File: config.mk
export PLATFORM = asap7
export DESIGN_NAME = seg_scan_decoder
export DESIGN_NICKNAME = d
export VERILOG_FILES = /design/src/rtl/seg_pkg.sv /design/src/rtl/seg_glyph_decode.sv /design/src/rtl/seg_scan_decoder.sv
export SDC_FILE = /design/constraint.sdc
export NUM_CORES = 1
export LEC_CHECK = 0
export ABC_CLOCK_PERIOD_IN_PS = 671
export BUFFER_PORTS_ARGS = -buffer_cell BUFx2_ASAP7_75t_R
export CELL_PAD_IN_SITES_DETAIL_PLACEMENT = 0
export CELL_PAD_IN_SITES_GLOBAL_PLACEMENT = 1
export CORE_MARGIN = 1.5
export CORE_UTILIZATION = 52
export CORNER = BC
export CTS_CLUSTER_SIZE = 14
export DETAILED_ROUTE_END_ITERATION = 16
export PLACE_DENSITY = 0.88
export SLEW_MARGIN = 5
export SYNTH_ARGS = -nofsm -noshare
export SYNTH_HDL_FRONTEND = slang
export SYNTH_SLANG_ARGS = --single-unit
File: constraint.sdc
# times in ps, capacitances in fF
create_clock -name clock -period 671 [get_ports clock]
set_clock_uncertainty 5 [all_clocks]
set_input_delay 33.55 -clock clock [delete_from_list [all_inputs] [get_ports clock]]
set_output_delay 33.55 -clock clock [all_outputs]
set_load 0.5 [all_outputs]
File: src/rtl/seg_pkg.sv
// seg_pkg: shared constants for the 7-segment scan decoder.
//   - Active-low segment patterns (a..g, bit6 = a) for the glyph set.
//   - Glyph codes for blank and unrecognised patterns.
//   - One-hot-low anode selects A0..A7.
//   - Scan-cycle classification of the anode bus.
package seg_pkg;

    localparam logic [6:0] SEG_0     = 7'b0000001;
    localparam logic [6:0] SEG_1     = 7'b1001111;
    localparam logic [6:0] SEG_2     = 7'b0010010;
    localparam logic [6:0] SEG_3     = 7'b0000110;
    localparam logic [6:0] SEG_4     = 7'b1001100;
    localparam logic [6:0] SEG_5     = 7'b0100100;
    localparam logic [6:0] SEG_6     = 7'b0100000;
    localparam logic [6:0] SEG_7     = 7'b0001111;
    localparam logic [6:0] SEG_8     = 7'b0000000;
    localparam logic [6:0] SEG_9     = 7'b0000100;
    localparam logic [6:0] SEG_H     = 7'b1001000;
    localparam logic [6:0] SEG_E     = 7'b0110000;
    localparam logic [6:0] SEG_L     = 7'b1110001;
    localparam logic [6:0] SEG_F     = 7'b0111000;
    localparam logic [6:0] SEG_I     = 7'b1101111;
    localparam logic [6:0] SEG_N     = 7'b1101010;
    localparam logic [6:0] SEG_BLANK = 7'b1111111;

    localparam logic [4:0] GLYPH_BLANK   = 5'd16;
    localparam logic [4:0] GLYPH_UNKNOWN = 5'd31;

    localparam logic [7:0] A0 = 8'hFE;
    localparam logic [7:0] A1 = 8'hFD;
    localparam logic [7:0] A2 = 8'hFB;
    localparam logic [7:0] A3 = 8'hF7;
    localparam logic [7:0] A4 = 8'hEF;
    localparam logic [7:0] A5 = 8'hDF;
    localparam logic [7:0] A6 = 8'hBF;
    localparam logic [7:0] A7 = 8'h7F;

    typedef enum logic [1:0] {
        SCAN_BLANK,
        SCAN_STROBE,
        SCAN_ILLEGAL
    } scan_kind_e;

    // No zero bit = blanked, exactly one = legal digit strobe, more = illegal.
    function automatic scan_kind_e scan_classify(input logic [7:0] an_n);
        logic [7:0] sel;
        sel = ~an_n;
        if (sel == 8'd0)
            return SCAN_BLANK;
        else if ((sel & (sel - 8'd1)) == 8'd0)
            return SCAN_STROBE;
        else
            return SCAN_ILLEGAL;
    endfunction

endpackage

File: src/rtl/seg_glyph_decode.sv
// seg_glyph_decode: combinational active-low a..g pattern -> 5-bit glyph code.
//   pat   in  7  segment pattern, bit6 = a .. bit0 = g, active low
//   glyph out 5  0..15 for digits/letters, 16 blank, 31 unknown
// Letter O shares the 0 pattern and therefore decodes as 0.
module seg_glyph_decode
    import seg_pkg::*;
(
    input  logic [6:0] pat,
    output logic [4:0] glyph
);

    always_comb begin
        glyph = GLYPH_UNKNOWN;
        case (pat)
            SEG_0:     glyph = 5'd0;
            SEG_1:     glyph = 5'd1;
            SEG_2:     glyph = 5'd2;
            SEG_3:     glyph = 5'd3;
            SEG_4:     glyph = 5'd4;
            SEG_5:     glyph = 5'd5;
            SEG_6:     glyph = 5'd6;
            SEG_7:     glyph = 5'd7;
            SEG_8:     glyph = 5'd8;
            SEG_9:     glyph = 5'd9;
            SEG_H:     glyph = 5'd10;
            SEG_E:     glyph = 5'd11;
            SEG_L:     glyph = 5'd12;
            SEG_F:     glyph = 5'd13;
            SEG_I:     glyph = 5'd14;
            SEG_N:     glyph = 5'd15;
            SEG_BLANK: glyph = GLYPH_BLANK;
            default:   glyph = GLYPH_UNKNOWN;
        endcase
    end

endmodule

File: src/rtl/seg_scan_decoder.sv
// seg_scan_decoder: samples a multiplexed 7-segment scan bus, rebuilds the
// per-slot glyphs and the 5-bit timer value {half, units} from slots 5/6/7.
//   clock, reset           system clock, synchronous active-high reset
//   seq[7:0], an[7:0]      active-low segment bus (dp = bit0) and digit select
//   rd_slot/rd_glyph       registered glyph readback, 1-cycle latency
//   val/val_valid          last frame's value and whether it decoded legally
//   frame_strobe           one pulse per completed frame
//   dp_mask                latched dp per slot (1 = lit)
//   display_off            bus blanked for TIMEOUT cycles or more
//   protocol_error         pulse on a multi-zero anode pattern
module seg_scan_decoder
    import seg_pkg::*;
#(
    parameter logic [7:0] SLOT_MASK = 8'b1110_0000,
    parameter int          TIMEOUT   = 32
) (
    input  logic       clock,
    input  logic       reset,
    input  logic [7:0] seq,
    input  logic [7:0] an,
    input  logic [2:0] rd_slot,
    output logic [4:0] rd_glyph,
    output logic [4:0] val,
    output logic       val_valid,
    output logic       frame_strobe,
    output logic [7:0] dp_mask,
    output logic       display_off,
    output logic       protocol_error
);

    localparam logic [7:0] TIMEOUT_C = 8'(TIMEOUT);

    logic [7:0]      seq_s1_q, seq_s1_d, an_s1_q, an_s1_d;
    logic [7:0][7:0] slot_q, slot_d;
    logic [7:0]      seen_q, seen_d, dp_mask_q, dp_mask_d;
    logic [7:0]      idle_q, idle_d;
    logic            display_off_q, display_off_d;
    logic            perr_q, perr_d;
    logic            pend_q, pend_d;       // frame completed, value rebuild due next edge
    logic            frame_strobe_q, frame_strobe_d;
    logic [4:0]      val_q, val_d, rd_glyph_q, rd_glyph_d;
    logic            val_valid_q, val_valid_d;

    logic [4:0] glyph_rd, glyph_5, glyph_6, glyph_7;

    seg_glyph_decode u_dec_rd (.pat(slot_q[rd_slot][7:1]), .glyph(glyph_rd));
    seg_glyph_decode u_dec_5  (.pat(slot_q[5][7:1]),       .glyph(glyph_5));
    seg_glyph_decode u_dec_6  (.pat(slot_q[6][7:1]),       .glyph(glyph_6));
    seg_glyph_decode u_dec_7  (.pat(slot_q[7][7:1]),       .glyph(glyph_7));

    // Value rebuild from the current slot contents.
    logic [3:0] hi, lo;
    logic       hi_ok, lo_ok, half, half_ok, rebuild_ok;
    logic [6:0] units;

    always_comb begin
        hi_ok = 1'b1;
        hi    = 4'd0;
        if (glyph_5 == GLYPH_BLANK)
            hi = 4'd0;                       // blank tens digit reads as 0
        else if (glyph_5 >= 5'd1 && glyph_5 <= 5'd9)
            hi = glyph_5[3:0];
        else
            hi_ok = 1'b0;

        lo_ok = (glyph_6 <= 5'd9);
        lo    = glyph_6[3:0];

        half_ok = (glyph_7 == 5'd0) || (glyph_7 == 5'd5);
        half    = (glyph_7 == 5'd5);

        units      = {3'b000, hi} * 7'd10 + {3'b000, lo};
        rebuild_ok = hi_ok && lo_ok && half_ok && (units <= 7'd15);
    end

    scan_kind_e kind;
    logic [7:0] strobe_bit;

    always_comb begin
        seq_s1_d       = seq;
        an_s1_d        = an;
        slot_d         = slot_q;
        seen_d         = seen_q;
        dp_mask_d      = dp_mask_q;
        idle_d         = idle_q;
        display_off_d  = display_off_q;
        perr_d         = 1'b0;
        pend_d         = 1'b0;
        frame_strobe_d = 1'b0;
        val_d          = val_q;
        val_valid_d    = val_valid_q;
        rd_glyph_d     = glyph_rd;

        kind       = scan_classify(an_s1_q);
        strobe_bit = ~an_s1_q;

        // Slots now hold the completing write; publish the frame.
        if (pend_q) begin
            frame_strobe_d = 1'b1;
            val_valid_d    = rebuild_ok;
            if (rebuild_ok)
                val_d = {half, units[3:0]};
        end

        case (kind)
            SCAN_STROBE: begin
                for (int i = 0; i < 8; i++) begin
                    if (strobe_bit[i]) begin
                        slot_d[i]    = seq_s1_q;
                        dp_mask_d[i] = ~seq_s1_q[0];
                    end
                end
                idle_d        = 8'd0;
                display_off_d = 1'b0;
                // The completing strobe does not count toward the next frame.
                if (((seen_q | strobe_bit) & SLOT_MASK) == SLOT_MASK) begin
                    seen_d = 8'd0;
                    pend_d = 1'b1;
                end else begin
                    seen_d = seen_q | strobe_bit;
                end
            end
            SCAN_BLANK: begin
                if (idle_q != TIMEOUT_C)
                    idle_d = idle_q + 8'd1;
                if (idle_d == TIMEOUT_C) begin
                    display_off_d = 1'b1;
                    seen_d        = 8'd0;
                    val_valid_d   = 1'b0;
                end
            end
            default: perr_d = 1'b1;
        endcase
    end

    always_ff @(posedge clock) begin
        if (reset) begin
            seq_s1_q       <= 8'hFF;
            an_s1_q        <= 8'hFF;
            slot_q         <= {8{8'hFF}};
            seen_q         <= 8'd0;
            dp_mask_q      <= 8'd0;
            idle_q         <= 8'd0;
            display_off_q  <= 1'b1;
            perr_q         <= 1'b0;
            pend_q         <= 1'b0;
            frame_strobe_q <= 1'b0;
            val_q          <= 5'd0;
            val_valid_q    <= 1'b0;
            rd_glyph_q     <= GLYPH_BLANK;
        end else begin
            seq_s1_q       <= seq_s1_d;
            an_s1_q        <= an_s1_d;
            slot_q         <= slot_d;
            seen_q         <= seen_d;
            dp_mask_q      <= dp_mask_d;
            idle_q         <= idle_d;
            display_off_q  <= display_off_d;
            perr_q         <= perr_d;
            pend_q         <= pend_d;
            frame_strobe_q <= frame_strobe_d;
            val_q          <= val_d;
            val_valid_q    <= val_valid_d;
            rd_glyph_q     <= rd_glyph_d;
        end
    end

    assign rd_glyph       = rd_glyph_q;
    assign val            = val_q;
    assign val_valid      = val_valid_q;
    assign frame_strobe   = frame_strobe_q;
    assign dp_mask        = dp_mask_q;
    assign display_off    = display_off_q;
    assign protocol_error = perr_q;

endmodule
After elaboration in Yosys (flattened, before gate mapping)
Index checks and enable logic that the tools add are counted.
{"block": "classes", "shifts": 0, "muxes": 26, "n_reduce_logical": 26, "n_lt_le_gt_ge": 5, "n_bitwise": 5, "eq_ne": 71, "mul": 1, "addsub": 3, "div_mod_pow": 0}
{"operator": "$pmux W5 S17", "count": 4}
{"operator": "$eq A7 B7 Y1 const B", "count": 28}
{"operator": "$eq A7 B6 Y1 const B", "count": 16}
{"operator": "$eq A7 B3 Y1 const B", "count": 8}
{"operator": "$mux W8", "count": 5}
{"operator": "$pmux W8 S2", "count": 2}
{"operator": "$eq A7 B1 Y1 const B", "count": 4}
{"operator": "$eq A7 B4 Y1 const B", "count": 4}
{"operator": "$eq A7 B5 Y1 const B", "count": 4}
{"operator": "$logic_not A7 Y1", "count": 4}
{"operator": "$bmux W8 S3", "count": 1}
{"operator": "$reduce_and A2 Y1", "count": 10}
{"operator": "$logic_not A8 Y1", "count": 2}
{"operator": "$le A5 B4 Y1 const B", "count": 2}
{"operator": "$mux W1", "count": 9}
{"operator": "$add A8 B1 Y8 const B", "count": 1}
{"operator": "$and A8 B8 Y8", "count": 1}
{"operator": "$eq A8 B6 Y1 const B", "count": 1}
{"operator": "$mux W4", "count": 2}
{"operator": "$ne A8 B6 Y1 const B", "count": 1}
{"operator": "$not A8 Y8", "count": 1}
{"operator": "$or A8 B8 Y8", "count": 1}
{"operator": "$sub A8 B1 Y8 const B", "count": 1}
{"operator": "$add A7 B4 Y7", "count": 1}
{"operator": "18 further kinds", "count": 24}
{"block": "word_totals", "reg_bits": 119, "rom_bits": 0, "latchBits": 0, "ram_bits": 0, "inputBits": 21, "n_memories": 0}

Longest topological paths before layout
Gate-level depths: netlist of the first run.
{"block": "depth", "word_depth": 13, "depth_mapped": 18}

Hierarchy
From an unflattened synthesis of the first run, not the netlist that was laid out.
{"block": "hier_totals", "hier_cells": 864, "area_unflattened_um2": 99.319}
{"mod": "seg_scan_decoder", "instances": 1, "cells_each": 616, "area_per_inst_um2": 75.233, "seq_area_each_um2": 30.910}
{"mod": "seg_glyph_decode", "instances": 4, "cells_each": 62, "area_per_inst_um2": 6.022, "seq_area_each_um2": 0.000}

Worst setup path before layout of the first run
Ideal clock, no wire load.
{"block": "synth_path", "kind": "register to register", "from": "register slot_q[47] in the netlist's numbering", "to": "register val_q[2] (netlist: val[2])", "arrival_ps": 387.9, "period_less_slack_ps": 408.1, "stages_incl_launch_ff": 19, "path_slack_ps": 262.9, "path_buffers": 2, "required_ps": 650.8, "cell_sequence": "DFFHQNx1 > BUFx2 > INVx1 > OR5x1 > OA22x2 > AND3x1 > OR4x1 > OR2x2 > FAx1 > FAx1 > INVx1 > AND5x1 > AO21x1 > AND4x1 > OA211x2 > OAI22x1 > BUFx6f > NAND2x1 > OA211x2"}
{"block": "synth_between", "elab_chain_len": 11, "elab_cells_between_ends": 33, "classes_between": "1 x add/sub; 1 x mul; 3 x order compare; 17 x eq/ne; 5 x mux; 6 x reduce/logical"}
{"item": "start: declaration", "line_no": "seg_scan_decoder.sv:34", "rtl": "logic [7:0][7:0] slot_q, slot_d;"}
{"item": "start signal: assignment", "line_no": "seg_scan_decoder.sv:140", "rtl": "slot_q <= {8{8'hFF}};"}
{"item": "start signal: assignment", "line_no": "seg_scan_decoder.sv:154", "rtl": "slot_q <= slot_d;"}
{"item": "$eq A7 B7 Y1 (tied with other cells)", "line_no": "seg_glyph_decode.sv:14", "rtl": "case (pat)"}
{"item": "$pmux W5 S17 *", "line_no": "seg_glyph_decode.sv:14"}
{"item": "$ge A5 B1 Y1 / $le A5 B4 Y1 (equally long branches)", "line_no": "seg_scan_decoder.sv:61", "rtl": "else if (glyph_5 >= 5'd1 && glyph_5 <= 5'd9)"}
{"item": "$logic_and A1 B1 Y1", "line_no": "seg_scan_decoder.sv:61"}
{"item": "$mux W4", "line_no": "seg_scan_decoder.sv:61"}
{"item": "$mux W4", "line_no": "seg_scan_decoder.sv:59", "rtl": "if (glyph_5 == GLYPH_BLANK)"}
{"item": "$mul A4 B3 Y6", "line_no": "seg_scan_decoder.sv:72", "rtl": "units = {3'b000, hi} * 7'd10 + {3'b000, lo};"}
{"item": "$add A7 B4 Y7", "line_no": "seg_scan_decoder.sv:72"}
{"item": "$le A7 B4 Y1", "line_no": "seg_scan_decoder.sv:73", "rtl": "rebuild_ok = hi_ok && lo_ok && half_ok && (units <= 7'd15);"}
{"item": "$logic_and A1 B1 Y1", "line_no": "seg_scan_decoder.sv:73"}
{"item": "$reduce_and A2 Y1 (no source line)"}
{"item": "end signal: assignment", "line_no": "seg_scan_decoder.sv:162", "rtl": "val_q <= val_d;"}
{"item": "end: declaration", "line_no": "seg_scan_decoder.sv:41", "rtl": "logic [4:0] val_q, val_d, rd_glyph_q, rd_glyph_d;"}
Mark *: on every way between the ends. The rest lies on a longest branch, timed or not.
A chain may end at the register's enable or synchronous reset.

Final worst setup path of the first run
{"block": "layout_path", "from": "register slot_q[47] in the netlist's numbering", "to": "register val_q[4] (netlist: val[4])"}
{"block": "layout_between", "elab_chain_len": 11, "elab_cells_between_ends": 33, "classes_between": "1 x add/sub; 1 x mul; 3 x order compare; 17 x eq/ne; 5 x mux; 6 x reduce/logical"}
{"item": "$eq A7 B7 Y1 (tied with other cells)", "line_no": "seg_glyph_decode.sv:14"}
{"item": "$pmux W5 S17 *", "line_no": "seg_glyph_decode.sv:14"}
{"item": "$ge A5 B1 Y1 / $le A5 B4 Y1 (equally long branches)", "line_no": "seg_scan_decoder.sv:61"}
{"item": "$logic_and A1 B1 Y1", "line_no": "seg_scan_decoder.sv:61"}
{"item": "$mux W4", "line_no": "seg_scan_decoder.sv:61"}
{"item": "$mux W4", "line_no": "seg_scan_decoder.sv:59"}
{"item": "$mul A4 B3 Y6", "line_no": "seg_scan_decoder.sv:72"}
{"item": "$add A7 B4 Y7", "line_no": "seg_scan_decoder.sv:72"}
{"item": "$le A7 B4 Y1", "line_no": "seg_scan_decoder.sv:73"}
{"item": "$logic_and A1 B1 Y1 *", "line_no": "seg_scan_decoder.sv:73"}
{"item": "$reduce_and A2 Y1 (no source line) *"}
Marked as above.

==> results of run 1 <==
[cells in the final DEF (no fill, tap or decap), drive strengths merged, types with 30 or more instances in the layout]
cell type  count
AND2          30
AND3          52
AO21          75
BUF           88
DFFHQN       106
INV           82
NAND2        119
OA211         43
OR2           36
OR3           33
[routing by layer]
metal | vias to the layer above | share of wire | track usage | routed length [um]
M3 | 343 | 0.50 | 0.176 | 945
M1 | 2716 | - | - | -
M7 | - | 0 | 0 | 0
M2 | 3761 | 0.40 | 0.194 | 745
M5 | 0 | 0.014 | 0.0160 | 27
M4 | 34 | 0.082 | 0.0222 | 154
M6 | 0 | 0 | 0 | 0
[synth_stat cells, types with 6 or more instances]
| cell | number | share of area |
|---|---|---|
| NAND2x1 | 118 | 0.11 |
| NAND3x1 | 6 | 0.010 |
| DFFHQNx1 | 106 | 0.33 |
| AO21x1 | 75 | 0.070 |
| OA211x2 | 43 | 0.054 |
| AND2x2 | 27 | 0.025 |
| NOR2x1 | 17 | 0.016 |
| OAI21x1 | 8 | 0.010 |
| AND3x1 | 52 | 0.049 |
| OR3x1 | 29 | 0.027 |
| BUFx2 | 39 | 0.030 |
| OR2x2 | 36 | 0.034 |
| OR5x1 | 14 | 0.018 |
| BUFx3 | 7 | 0.0066 |
| AND4x1 | 20 | 0.022 |
| OR4x1 | 8 | 0.0088 |
| AOI21x1 | 15 | 0.019 |
| AND5x1 | 8 | 0.010 |
| OA21x2 | 8 | 0.0088 |
| INVx1 | 78 | 0.037 |
[stage by stage]
step	util	hold WS [ps]	power [mW]	setup WS [ps]	cell area, um2
2_1_floorplan	-	29.1	0.345	263	93.3
3_3_place_gp	0.534	30.1	0.351	235	94.1
3_5_place_dp	0.534	30.4	0.352	226	94.1
4_1_cts	0.561	10.1	0.520	225	99.0
5_1_grt	0.561	8.66	0.532	210	99.0
6_report	0.561	12.3	0.519	223	99.0
[what timing repair did]
item | in CTS | in global routing
endpoints found under the setup margin | 0 | 0
endpoints found under the hold margin | 16 | 0
hold buffers | 32 | 0
resized for setup | 0 | 0
[final cells by class]
| cell class | count | area (um2) |
|---|---|---|
| well taps | 98 | 2.86 |
| inverters | 79 | 3.47 |
| multi-input cells | 533 | 53.7 |
| repair buffers | 76 | 5.57 |
| fillers | 937 | 77.4 |
| clock inverters | 4 | 0.714 |
| flip-flops and latches | 106 | 30.9 |
| clock buffers | 12 | 1.82 |
[worst register-to-register path, delay by kind of cell, from the launching register on]
kind | cells | stage delay [ps]
buf+inv | 2 | 39
compound gates | 5 | 92
flops | 1 | 66
fa+ha+maj | 2 | 50
simple gates | 7 | 187
[state kept, by name (all words and copies together), names as in the netlist]
register	flops
an_s1_q	8
idle_q	8
seq_s1_q	8
dp_mask	8
val_valid	1
pend_q	1
val	5
protocol_error	1
rd_glyph	5
display_off	1
frame_strobe	1
slot_q	56
seen_q	3
[final timing paths]
check	cells after the start	end	slack, ps
max reg2reg	16	val[4]	223
min	4	an_s1_q[7]	12
max	16	val[4]	223
min reg2reg	1	frame_strobe	31
[cells by family after synthesis]
family	count (synthesis)	synth area share
flops	106	0.331
buf+inv	136	0.0936
fa+ha+maj	4	0.00719
compound gates	171	0.199
xor+xnor	9	0.0155
simple gates	349	0.353
[report_power, final]
part,switching [mW],leakage [nW],internal [mW]
Combinational,0.0484,48.9,0.0400
Clock,0.0928,2.08,0.0796
Sequential,0.0116,14.7,0.247
Total,0.153,65.6,0.366
==> metrics.md, run 1 <==
| Metric | Value |
|---|---|
| Max Fclk | roughly 2.2 GHz |
| GR Util All Layers | 0.0846 |
| Clock Tree Buf Depth | 2 |
| WL/cell | between 2 and 2.5 um |
| Vias in the first global route | between 6000 and 7000 |
| Synth Register Bits | 106 |
| Final wirelength | roughly 1900 um |
| Final nets | just over 800 |
| Avg Inst Size Synth | roughly 0.12 um2 |
| Synth Cell Area | 93.3 um2 |
| Sequential fraction of the synthesis area | 0.331 |
| Post-route clock period utilization | 0.667 |
| Syn-to-layout area delta | 6.11% |
| TritonCTS clock tree | built |
| Die width | around 16 um |
| # H-tree levels | 3 |
| Tmin final | 448 ps |
| Placed insts | 860 |
| Min-delay src | an[7] |
| Setup bufs post-CTS | 0 |
| Post-synthesis async set-or-reset flop share | 0 |
| Starting Density | 0.529 |
| Most common flop cell mapped by yosys | DFFHQNx1 |
| Floorplan Core Area | between 150 and 200 um2 |
| Sink Count | around 110 |
| Ant. Diodes | 0 |
| Tightest Pin Transition | between 200 and 250 ps |
| Critical path cell sequence | INVx1 > OR5x1 > OA22x2 > AND3x1 > OR4x1 > OR2x2 > FAx1 > FAx1 > INVx1 > AND5x1 > AO21x1 > AND4x1 > OA211x2 > OAI22x1 > OR3x1 > AOI21x1 |
| CP endpoint kind | flop |
| Worst Setup Start Kind | flop |
| CP delay by family, top | simple AND/OR/NAND/NOR gates |
| Via/cell ratio | around 7.5 |
| Peak VDD IR | 0.00179 V |
| Num CTS Buffers | 9 |
| Setup crit start | slot_q[47] |
| Syn Nets | ~800 |
| Final TNS setup | 0 ps |
| First-pass DRT Iterations | 4 |
| GRT overflow | 0 |
| Die ar. | approximately 270 um2 |
| # IOs | between 40 and 50 |
| Crit Path Class | reg -> reg |
| Clock Pin Slew Worst Setup and Hold Paths | between 20 and 25 ps |
| Worst slew margin | 0.305 |
| Die height | about 16 um |
| Mapped Cells | ~780 |
| Worst-Skew Late Latency | between 50 and 60 ps |
| Post-DP HPWL | 1340 um |
| Worst hold-check path type | in -> reg |
| DR DRC count | 0 |
| Max-cap violations | 0 |
| Final hold vios | 0 |
| Yosys warning total | 1 |
| IO buf count | 42 |
| Required @ worst endpoint | 708 ps |
| Drt first-iter violations | 281 |
| RR Startpoint | slot_q[47] |
| Post-route insts no fill | roughly 910 |
| First-pass GRT wire length | about 3000 um |
| Pwr dens | approximately 5200 nW/um2 |
| Detail Route Antenna Nets | 0 |
| Final slew viol count | 0 |
| Max incr delay on CP | about 66 ps |
| CP arrival | slightly below 500 ps |
| Placer Congestion | around 0.56 |
| Netlist cell types | 43 |
| Slowest cell on crit path | DFFHQNx1 |
| Worst-path fanout max | 11 |
| RSZ-0062 raised after global routing | false |
| Setup violators final | 0 |
| Outcome | complete, no violations |
| Vias after detailed routing | about 7000 |
| Pleak | approximately 66 nW |
| Share of cells above drive strength 1 | 0.290 |
| Crit path buf inv count | 2 |
| Largest net degree at the start of global routing | 58 |
| Num rows | 49 |
| Root buf cell | BUFx4 |
(Power assumes the default switching activity.)
==> run 2: changes to the inputs <==
--- a/config.mk
+++ b/config.mk
@@ -5,16 +5,17 @@
 export SDC_FILE = /design/constraint.sdc
 export NUM_CORES = 1
 export LEC_CHECK = 0
-export ABC_CLOCK_PERIOD_IN_PS = 671
+export ABC_AREA = 1
+export ABC_CLOCK_PERIOD_IN_PS = 450
 export BUFFER_PORTS_ARGS = -buffer_cell BUFx2_ASAP7_75t_R
 export CELL_PAD_IN_SITES_DETAIL_PLACEMENT = 0
 export CELL_PAD_IN_SITES_GLOBAL_PLACEMENT = 1
 export CORE_MARGIN = 1.5
-export CORE_UTILIZATION = 52
+export CORE_UTILIZATION = 49
 export CORNER = BC
 export CTS_CLUSTER_SIZE = 14
 export DETAILED_ROUTE_END_ITERATION = 16
-export PLACE_DENSITY = 0.88
+export PLACE_DENSITY = 0.84
 export SLEW_MARGIN = 5
 export SYNTH_ARGS = -nofsm -noshare
 export SYNTH_HDL_FRONTEND = slang
==> constraint.sdc (replaced) <==
# times in ps, capacitances in fF
create_clock -name clock -period 450 [get_ports clock]
set_clock_uncertainty 5 [all_clocks]
set_input_delay 22.5 -clock clock [delete_from_list [all_inputs] [get_ports clock]]
set_output_delay 22.5 -clock clock [all_outputs]
set_load 0.5 [all_outputs]
==> run 2 against run 1 <==
- first-iteration DRC count fell by 54%
- combinational power rose to 2.7 times the previous value
- critical path depth up 4
- largest power group unchanged
- critical path type unchanged
==> metrics.md, run 2 <==
| Metric | Value |
|---|---|
| Outcome | complete, no violations |
| Syn-to-layout area delta | 6.16% (about the same) |
| Syn Nets | 1009 (+26%) |
| Most frequent cells in the layout | NAND2x1 (192), INVx1 (141), NOR2x1 (108) |
| GR Util All Layers | 0.0729 (-0.0117) |
| Crit Path Class | reg -> reg |
| Fillers | 1222 (+30%) |
| TritonCTS clock tree | built |
| # IOs | 43 (unchanged) |
| CP endpoint kind | flop |
| Worst-path fanout max | 8 (-3) |
| Placer Congestion | 0.563 (+0.70%) |
| Clock power share | 0.274 (-0.058) |
| Vias after detailed routing | 7248 (+5.7%) |
| Post-route clock period utilization | 0.909 (+0.241) |
| Pleak | 75.6 nW (+15%) |
| Sw Share | 0.361 (+0.0668) |
| Yosys warning total | 1 (unchanged) |
| Seq pwr share | 0.454 (-0.044) |
| Vias in the first global route | 6800 (+9.6%) |
| Netlist cell types | 41 (-4.7%) |
| Die height | 18.3 um (+11%) |
| Final slew viol count | 0 (unchanged) |
| M4 routed WL | 119 um (-23%) |
| Number of flip-flops in the largest register | 56 (unchanged) |
| Die ar. | 334 um2 (+24%) |
| Floorplan Core Area | 230 um2 (+30%) |
| Placed Area | 116 um2 (+23%) |
| Clock Tree Buf Depth | 2 (unchanged) |
| Combinational power share | 0.272 (+0.102) |
| Commonest cells post-synth | NAND2x1 (192), INVx1 (142), NOR2x1 (108) |
| Tmin final | 409 ps (-39.0 ps) |
| Post_cts resized | 0 (unchanged) |
| GRT overflow | 0 (unchanged) |
| First-pass DRT Iterations | 3 (-1) |
| Mapped Cells | 986 (+27%) |
| Max-cap violations | 0 (unchanged) |
| Peak VDD IR | 0.00214 V (+20%) |
| Via/cell ratio | 6.24 (-17%) |
| Worst slew margin | 0.375 (+0.0697) |
| M3 Wirelength | 970 um (+2.6%) |
| Synth top area share | 0.270 (-0.0611) |
| Num CTS Buffers | 9 (unchanged) |
| Commonest non-fill, non-tap cell in the layout | NAND2x1 |
| Largest net degree at the start of global routing | 44 (-24%) |
| Worst Setup Start Kind | flop |
| Wl on M2 | 858 um (+15%) |
| Avg Inst Size Synth | 0.116 um2 (-3.6%) |
| Worst-Skew Late Latency | 52 ps (about the same) |
| Count leader, synth | NAND2x1 |
| Switch Pwr | 0.316 mW (+110%) |
| P_int | 0.559 mW (+53%) |
| Die width | 18.3 um (+11%) |
| Required @ worst endpoint | 491 ps (-216 ps) |
| Detail Route Antenna Nets | 0 (unchanged) |
| WL/cell | 1.70 um (-18%) |
| Synth Register Bits | 106 (unchanged) |
| Sequential fraction of the synthesis area | 0.270 (-0.0611) |
| Most common flop cell mapped by yosys | DFFHQNx1 |
| Final nets | 1068 (+29%) |
| Starting Density | 0.497 (-0.0319) |
| Post-DP HPWL | 1520 um (+14%) |
| Root buf cell | BUFx4 |
| Final instance area | 121 um2 (+23%) |
| Setup violators final | 0 (unchanged) |
| Pwr dens | 7200 nW/um2 (+37%) |
| Max Fclk | 2.45 GHz (+9.5%) |
| Post-synthesis async set-or-reset flop share | 0 (unchanged) |
| RSZ-0062 raised after global routing | false |
| Ant. Diodes | 0 (unchanged) |
| CP arrival | 450 ps (-34 ps) |
| Final wirelength | 1980 um (+5.5%) |
| Synth Cell Area | 114 um2 (+23%) |
| Final TNS setup | 0 ps (unchanged) |
| Top reg by flops | slot_q |
| Drt first-iter violations | 130 (-54%) |
| First-pass GRT wire length | 3260 um (+8.9%) |
| Sink Count | 106 (unchanged) |
| Share of cells above drive strength 1 | 0.228 (-0.0625) |
| Worst hold-check path type | in -> reg |
| Synth area leaders | DFFHQNx1 (27%), NAND2x1 (15%), AOI21x1 (9.5%) |
| IO buf count | 42 (unchanged) |
| Tightest Pin Transition | 200 ps (-22.3 ps) |
| # H-tree levels | 3 (unchanged) |
| Clock Pin Slew Worst Setup and Hold Paths | 29 ps (+4 ps) |
| Num rows | 56 (+14%) |
| Cell taking the most area after synthesis | DFFHQNx1 |
| Final hold vios | 0 (unchanged) |
| DR DRC count | 0 (unchanged) |
-- run 2: cell types whose count changed after synthesis, sizes merged, moves of 41 or more --
| cell | delta |
|---|---|
| AO21 | -45 |
| NOR2 | +110 |
| OAI21 | +67 |
| INV | +85 |
| NAND2 | +101 |
| OA211 | -41 |
| AOI21 | +78 |
-- run 2: metal layers --
layer	vias to the layer above	track usage	share of wire
M1	3168	-	-
M2	3840	0.177	0.43
M3	213	0.146	0.49
M4	27	0.0185	0.060
M5	0	0.0122	0.014
M6	0	0	0
M7	-	0	0
-- run 2: area by class of cell --
type	count	area, um2	share of cell area
Multi-Input combinational cell	674	70.5	0.580
Sequential cell	106	30.9	0.255
Inverter	164	7.76	0.0639
Timing Repair Buffer	90	6.59	0.0543
Tap cell	112	3.27	0.0269
Clock buffer	10	1.36	0.0112
Clock inverter	6	1.09	0.00900
-- run 2: power groups by stage --
stage / logic, mW / clock network (mW) / registers (mW)
6_report: 0.238 / 0.240 / 0.398
5_1_grt: 0.250 / 0.251 / 0.399
4_1_cts: 0.238 / 0.243 / 0.398
3_5_place_dp: 0.229 / 0 / 0.412
3_3_place_gp: 0.229 / 0 / 0.412
2_1_floorplan: 0.216 / 0 / 0.407
-- run 2: worst paths after layout --
kind              start  slack (ps)           to  cells past startpoint
max          slot_q[52]          41       val[2]                     20
min              seq[7]           3  seq_s1_q[7]                      4
max reg2reg  slot_q[52]          41       val[2]                     20
min reg2reg   idle_q[6]          37    idle_q[6]                      1
-- run 2: critical path, cell delays in order, from the launching register on --
cell      delay [ps]
DFFHQNx1          69
NAND2x1           28
NOR2x1            19
NAND2x1           17
AND3x1            21
NAND2x1           12
OR2x2             24
NAND2x1           15
NAND2x1           12
FAx1              27
FAx1              21
INVx1             14
NAND2x1           11
AND2x2            17
AND3x1            13
AND2x4            14
NAND2x2            8
NOR2x2            19
INVx4             11
NOR2x1            12
NOR2x2             8
-- run 2: stage by stage --
| step | instances | setup WS, ps | util | power [mW] | hold slack [ps] |
|---|---|---|---|---|---|
| after floorplan | 986 | 62.2 | - | 0.623 | 22.1 |
| after global placement | 1100 | 46.6 | 0.502 | 0.640 | 33.6 |
| after detailed placement | 1100 | 41.9 | 0.502 | 0.641 | 33.6 |
| after CTS | 1162 | 42.4 | 0.527 | 0.878 | 0.159 |
| after global routing | 1162 | 27.9 | 0.527 | 0.900 | 0.0430 |
| final | 1162 | 41.2 | 0.527 | 0.875 | 2.74 |
-- run 2: cell families (layout without fill, tap and decap cells) --
| family | after synthesis | count (layout) | synth area share |
|---|---|---|---|
| buffers and inverters | 206 | 270 | 0.114 |
| and+or+nand+nor | 457 | 457 | 0.397 |
| xor gates and xnor gates | 4 | 4 | 0.00561 |
| DFF | 106 | 106 | 0.270 |
| AOI/OAI and AO/OA | 210 | 210 | 0.208 |
| adders and majority gates | 3 | 3 | 0.00472 |
-- run 2: repair_timing --
| item | in CTS | in global routing |
|---|---|---|
| endpoints found under the hold margin | 19 | 0 |
| setup buffers | 0 | 0 |
| endpoints found under the setup margin | 0 | 0 |
| hold buffers | 46 | 0 |
==> run 3: changes to the inputs <==
--- a/config.mk
+++ b/config.mk
@@ -8,14 +8,12 @@
 export ABC_AREA = 1
 export ABC_CLOCK_PERIOD_IN_PS = 450
 export BUFFER_PORTS_ARGS = -buffer_cell BUFx2_ASAP7_75t_R
-export CELL_PAD_IN_SITES_DETAIL_PLACEMENT = 0
-export CELL_PAD_IN_SITES_GLOBAL_PLACEMENT = 1
 export CORE_MARGIN = 1.5
-export CORE_UTILIZATION = 49
+export CORE_UTILIZATION = 62
 export CORNER = BC
 export CTS_CLUSTER_SIZE = 14
 export DETAILED_ROUTE_END_ITERATION = 16
-export PLACE_DENSITY = 0.84
+export PLACE_DENSITY = 0.83
 export SLEW_MARGIN = 5
 export SYNTH_ARGS = -nofsm -noshare
 export SYNTH_HDL_FRONTEND = slang
==> run 3 against run 2 <==
- flip-flop and latch count unchanged
- utilization increased by 14 points
- non-clock buffer count decreased by 4
- count of clock-buffer cells in the layout increased by 1
- total power decreased by 4.4%
- largest cell class unchanged
- sequential power about the same
- critical path type unchanged
- clock power decreased by 16%
- global-route usage increased by 1.3 points
- worst setup slack got worse by 0.75 ps
- die area decreased by 18%
==> metrics.md, run 3 (synthesis gave the netlist of run 2 again) <==
| Metric | Value |
|---|---|
| Worst slew margin | 0.393 (+0.0181) |
| Die width | 16.6 um (-9.3%) |
| Sink Count | 106 (unchanged) |
| CP arrival | 447 ps (-3 ps) |
| Root buf cell | BUFx4 |
| Floorplan Core Area | 179 um2 (-22%) |
| First-pass DRT Iterations | 4 (+1) |
| Commonest non-fill, non-tap cell in the layout | NAND2x1 |
| # H-tree levels | 3 (unchanged) |
| WL/cell | 1.68 um (-1.3%) |
| First-pass GRT wire length | 3200 um (-2.1%) |
| Placer Congestion | 0.566 (+0.46%) |
| Tmin final | 410 ps (+0.746 ps) |
| Setup violators final | 0 (unchanged) |
| Worst-Skew Late Latency | 51 ps (about the same) |
| Die ar. | 275 um2 (-18%) |
| Max-cap violations | 0 (unchanged) |
| Final nets | 1064 (-0.37%) |
| Die height | 16.6 um (-9.3%) |
| Detail Route Antenna Nets | 0 (unchanged) |
| Most frequent cells in the layout | NAND2x1 (192), INVx1 (141), NOR2x1 (108) |
| Drt first-iter violations | 102 (-22%) |
| IO buf count | 42 (unchanged) |
| Worst Setup Start Kind | flop |
| GRT overflow | 0 (unchanged) |
| Max incr delay on CP | 61 ps (-8 ps) |
| Setup bufs post-CTS | 0 (unchanged) |
| Vias in the first global route | 6897 (+1.4%) |
| Most used cell, CP | NAND2x1 |
| RSZ-0062 raised after global routing | false |
| Crit Path Class | reg -> reg |
| Max Fclk | 2.44 GHz (-0.18%) |
| Post-route clock period utilization | 0.910 (+0.00166) |
| Final TNS setup | 0 ps (unchanged) |
| DR DRC count | 0 (unchanged) |
| TritonCTS clock tree | built |
| Pleak | 74.8 nW (-1.1%) |
| Final wirelength | 1920 um (-2.8%) |
| Clock Pin Slew Worst Setup and Hold Paths | 25 ps (-4 ps) |
| Ant. Diodes | 0 (unchanged) |
| Number of flip-flops in the largest register | 56 (unchanged) |
| Share of cells above drive strength 1 | 0.225 (-0.00295) |
| Largest net degree at the start of global routing | 44 (unchanged) |
| Via/cell ratio | 6.56 (+5.2%) |
| Pwr dens | 6950 nW/um2 (-3.5%) |
| Reg2reg setup slack | 40 ps (about the same) |
| Post-DP HPWL | 1440 um (-5.7%) |
| Outcome | complete, no violations |
| Num rows | 49 (-13%) |
| Top reg by flops | slot_q |
| Vias after detailed routing | 7504 (+3.5%) |
| Required @ worst endpoint | 487 ps (-4 ps) |
| CP endpoint kind | flop |
| Final slew viol count | 0 (unchanged) |
| GR Util All Layers | 0.0858 (+0.0129) |
| Placed insts | 1086 (-1.3%) |
| Worst hold-check path type | in -> reg |
| Clock Tree Buf Depth | 2 (unchanged) |
| Num CTS Buffers | 9 (unchanged) |
| # IOs | 43 (unchanged) |
| Slowest cell on crit path | DFFHQNx1 |
| Final hold vios | 0 (unchanged) |
| Syn-to-layout area delta | 5.25% |
| Starting Density | 0.638 (+0.141) |
| Post-route insts no fill | 1144 (-1.5%) |
| Critical path cell sequence | INVx2 > NOR2x2 > NAND2x1 > NAND2x1 > NOR2x1 > NAND2x1 > NOR2x1 > NOR2x1 > NOR3x1 > NAND2x1 > FAx1 > FAx1 > INVx1 > NAND2x1 > AND2x2 > AND3x1 > AND2x4 > NAND2x2 > NOR2x2 > OAI21x1 > NOR2x2 |
| Peak VDD IR | 0.00246 V (+15%) |
| Tightest Pin Transition | 194 ps (-5.79 ps) |
| Worst-path fanout max | 7 (-1) |
## run 3: cell types whose count changed in the layout (fill, tap and decap cells not counted), sizes merged
cell / before / now
BUF: 100 / 97
INV: 168 / 167
## run 3: stage by stage
stage | hold WS (ps) | worst slack [ps] | total power, mW | utilization | cell area [um2]
2_1_floorplan | 22.1 | 62.2 | 0.623 | - | 114
3_3_place_gp | 33.6 | 48.1 | 0.638 | 0.643 | 115
3_5_place_dp | 33.6 | 39.8 | 0.640 | 0.643 | 115
4_1_cts | 0.0518 | 41.5 | 0.835 | 0.669 | 120
5_1_grt | -0.337 | 22.3 | 0.861 | 0.672 | 120
6_report | 2.70 | 40.4 | 0.837 | 0.672 | 120
## run 3: layout make-up
| type | count | area (um2) |
|---|---|---|
| Multi-Input combinational cell | 674 | 70.5 |
| Sequential cell | 106 | 30.9 |
| Inverter | 164 | 7.76 |
| Clock inverter | 5 | 0.962 |
| Tap cell | 98 | 2.86 |
| Clock buffer | 11 | 1.15 |
| Timing Repair Buffer | 86 | 6.30 |
| Fill cell | 927 | 58.9 |
## run 3: path summary, 6_finish.rpt
check,from,cells past startpoint,endpoint
setup / recovery,slot_q[46],21,val[1]
hold reg to reg,idle_q[6],1,idle_q[6]
setup reg to reg,slot_q[46],21,val[1]
hold / removal,seq[1],4,seq_s1_q[1]
## run 3: per-layer routing
| metal | wire [um] | share of wire | vias up | GRT usage |
|---|---|---|---|---|
| M1 | - | - | 3161 | - |
| M2 | 787 | 0.41 | 4007 | 0.202 |
| M3 | 951 | 0.50 | 306 | 0.176 |
| M4 | 148 | 0.077 | 30 | 0.0206 |
| M5 | 31 | 0.016 | 0 | 0.0159 |
| M6 | 0 | 0 | 0 | 0 |
| M7 | 0 | 0 | - | 0 |
## run 3: worst max-delay path, delay by kind of cell, from the launching register on
family          cells  cell delay (ps)
simple gates       16              237
fa+ha+maj           2               47
flops               1               61
buf+inv             2               32
compound gates      1               14
## run 3: where the power goes
part	total, mW	switching [mW]	internal, mW
Sequential	0.398	0.0202	0.377
Combinational	0.237	0.149	0.0876
Clock	0.202	0.132	0.0693
Total	0.837	0.302	0.534
## run 3: repair_timing
action	4_1_cts	5_1_grt
hold buffers	37	5
gates resized for setup	0	0
setup endpoints to repair	0	0
hold endpoints to repair	19	5
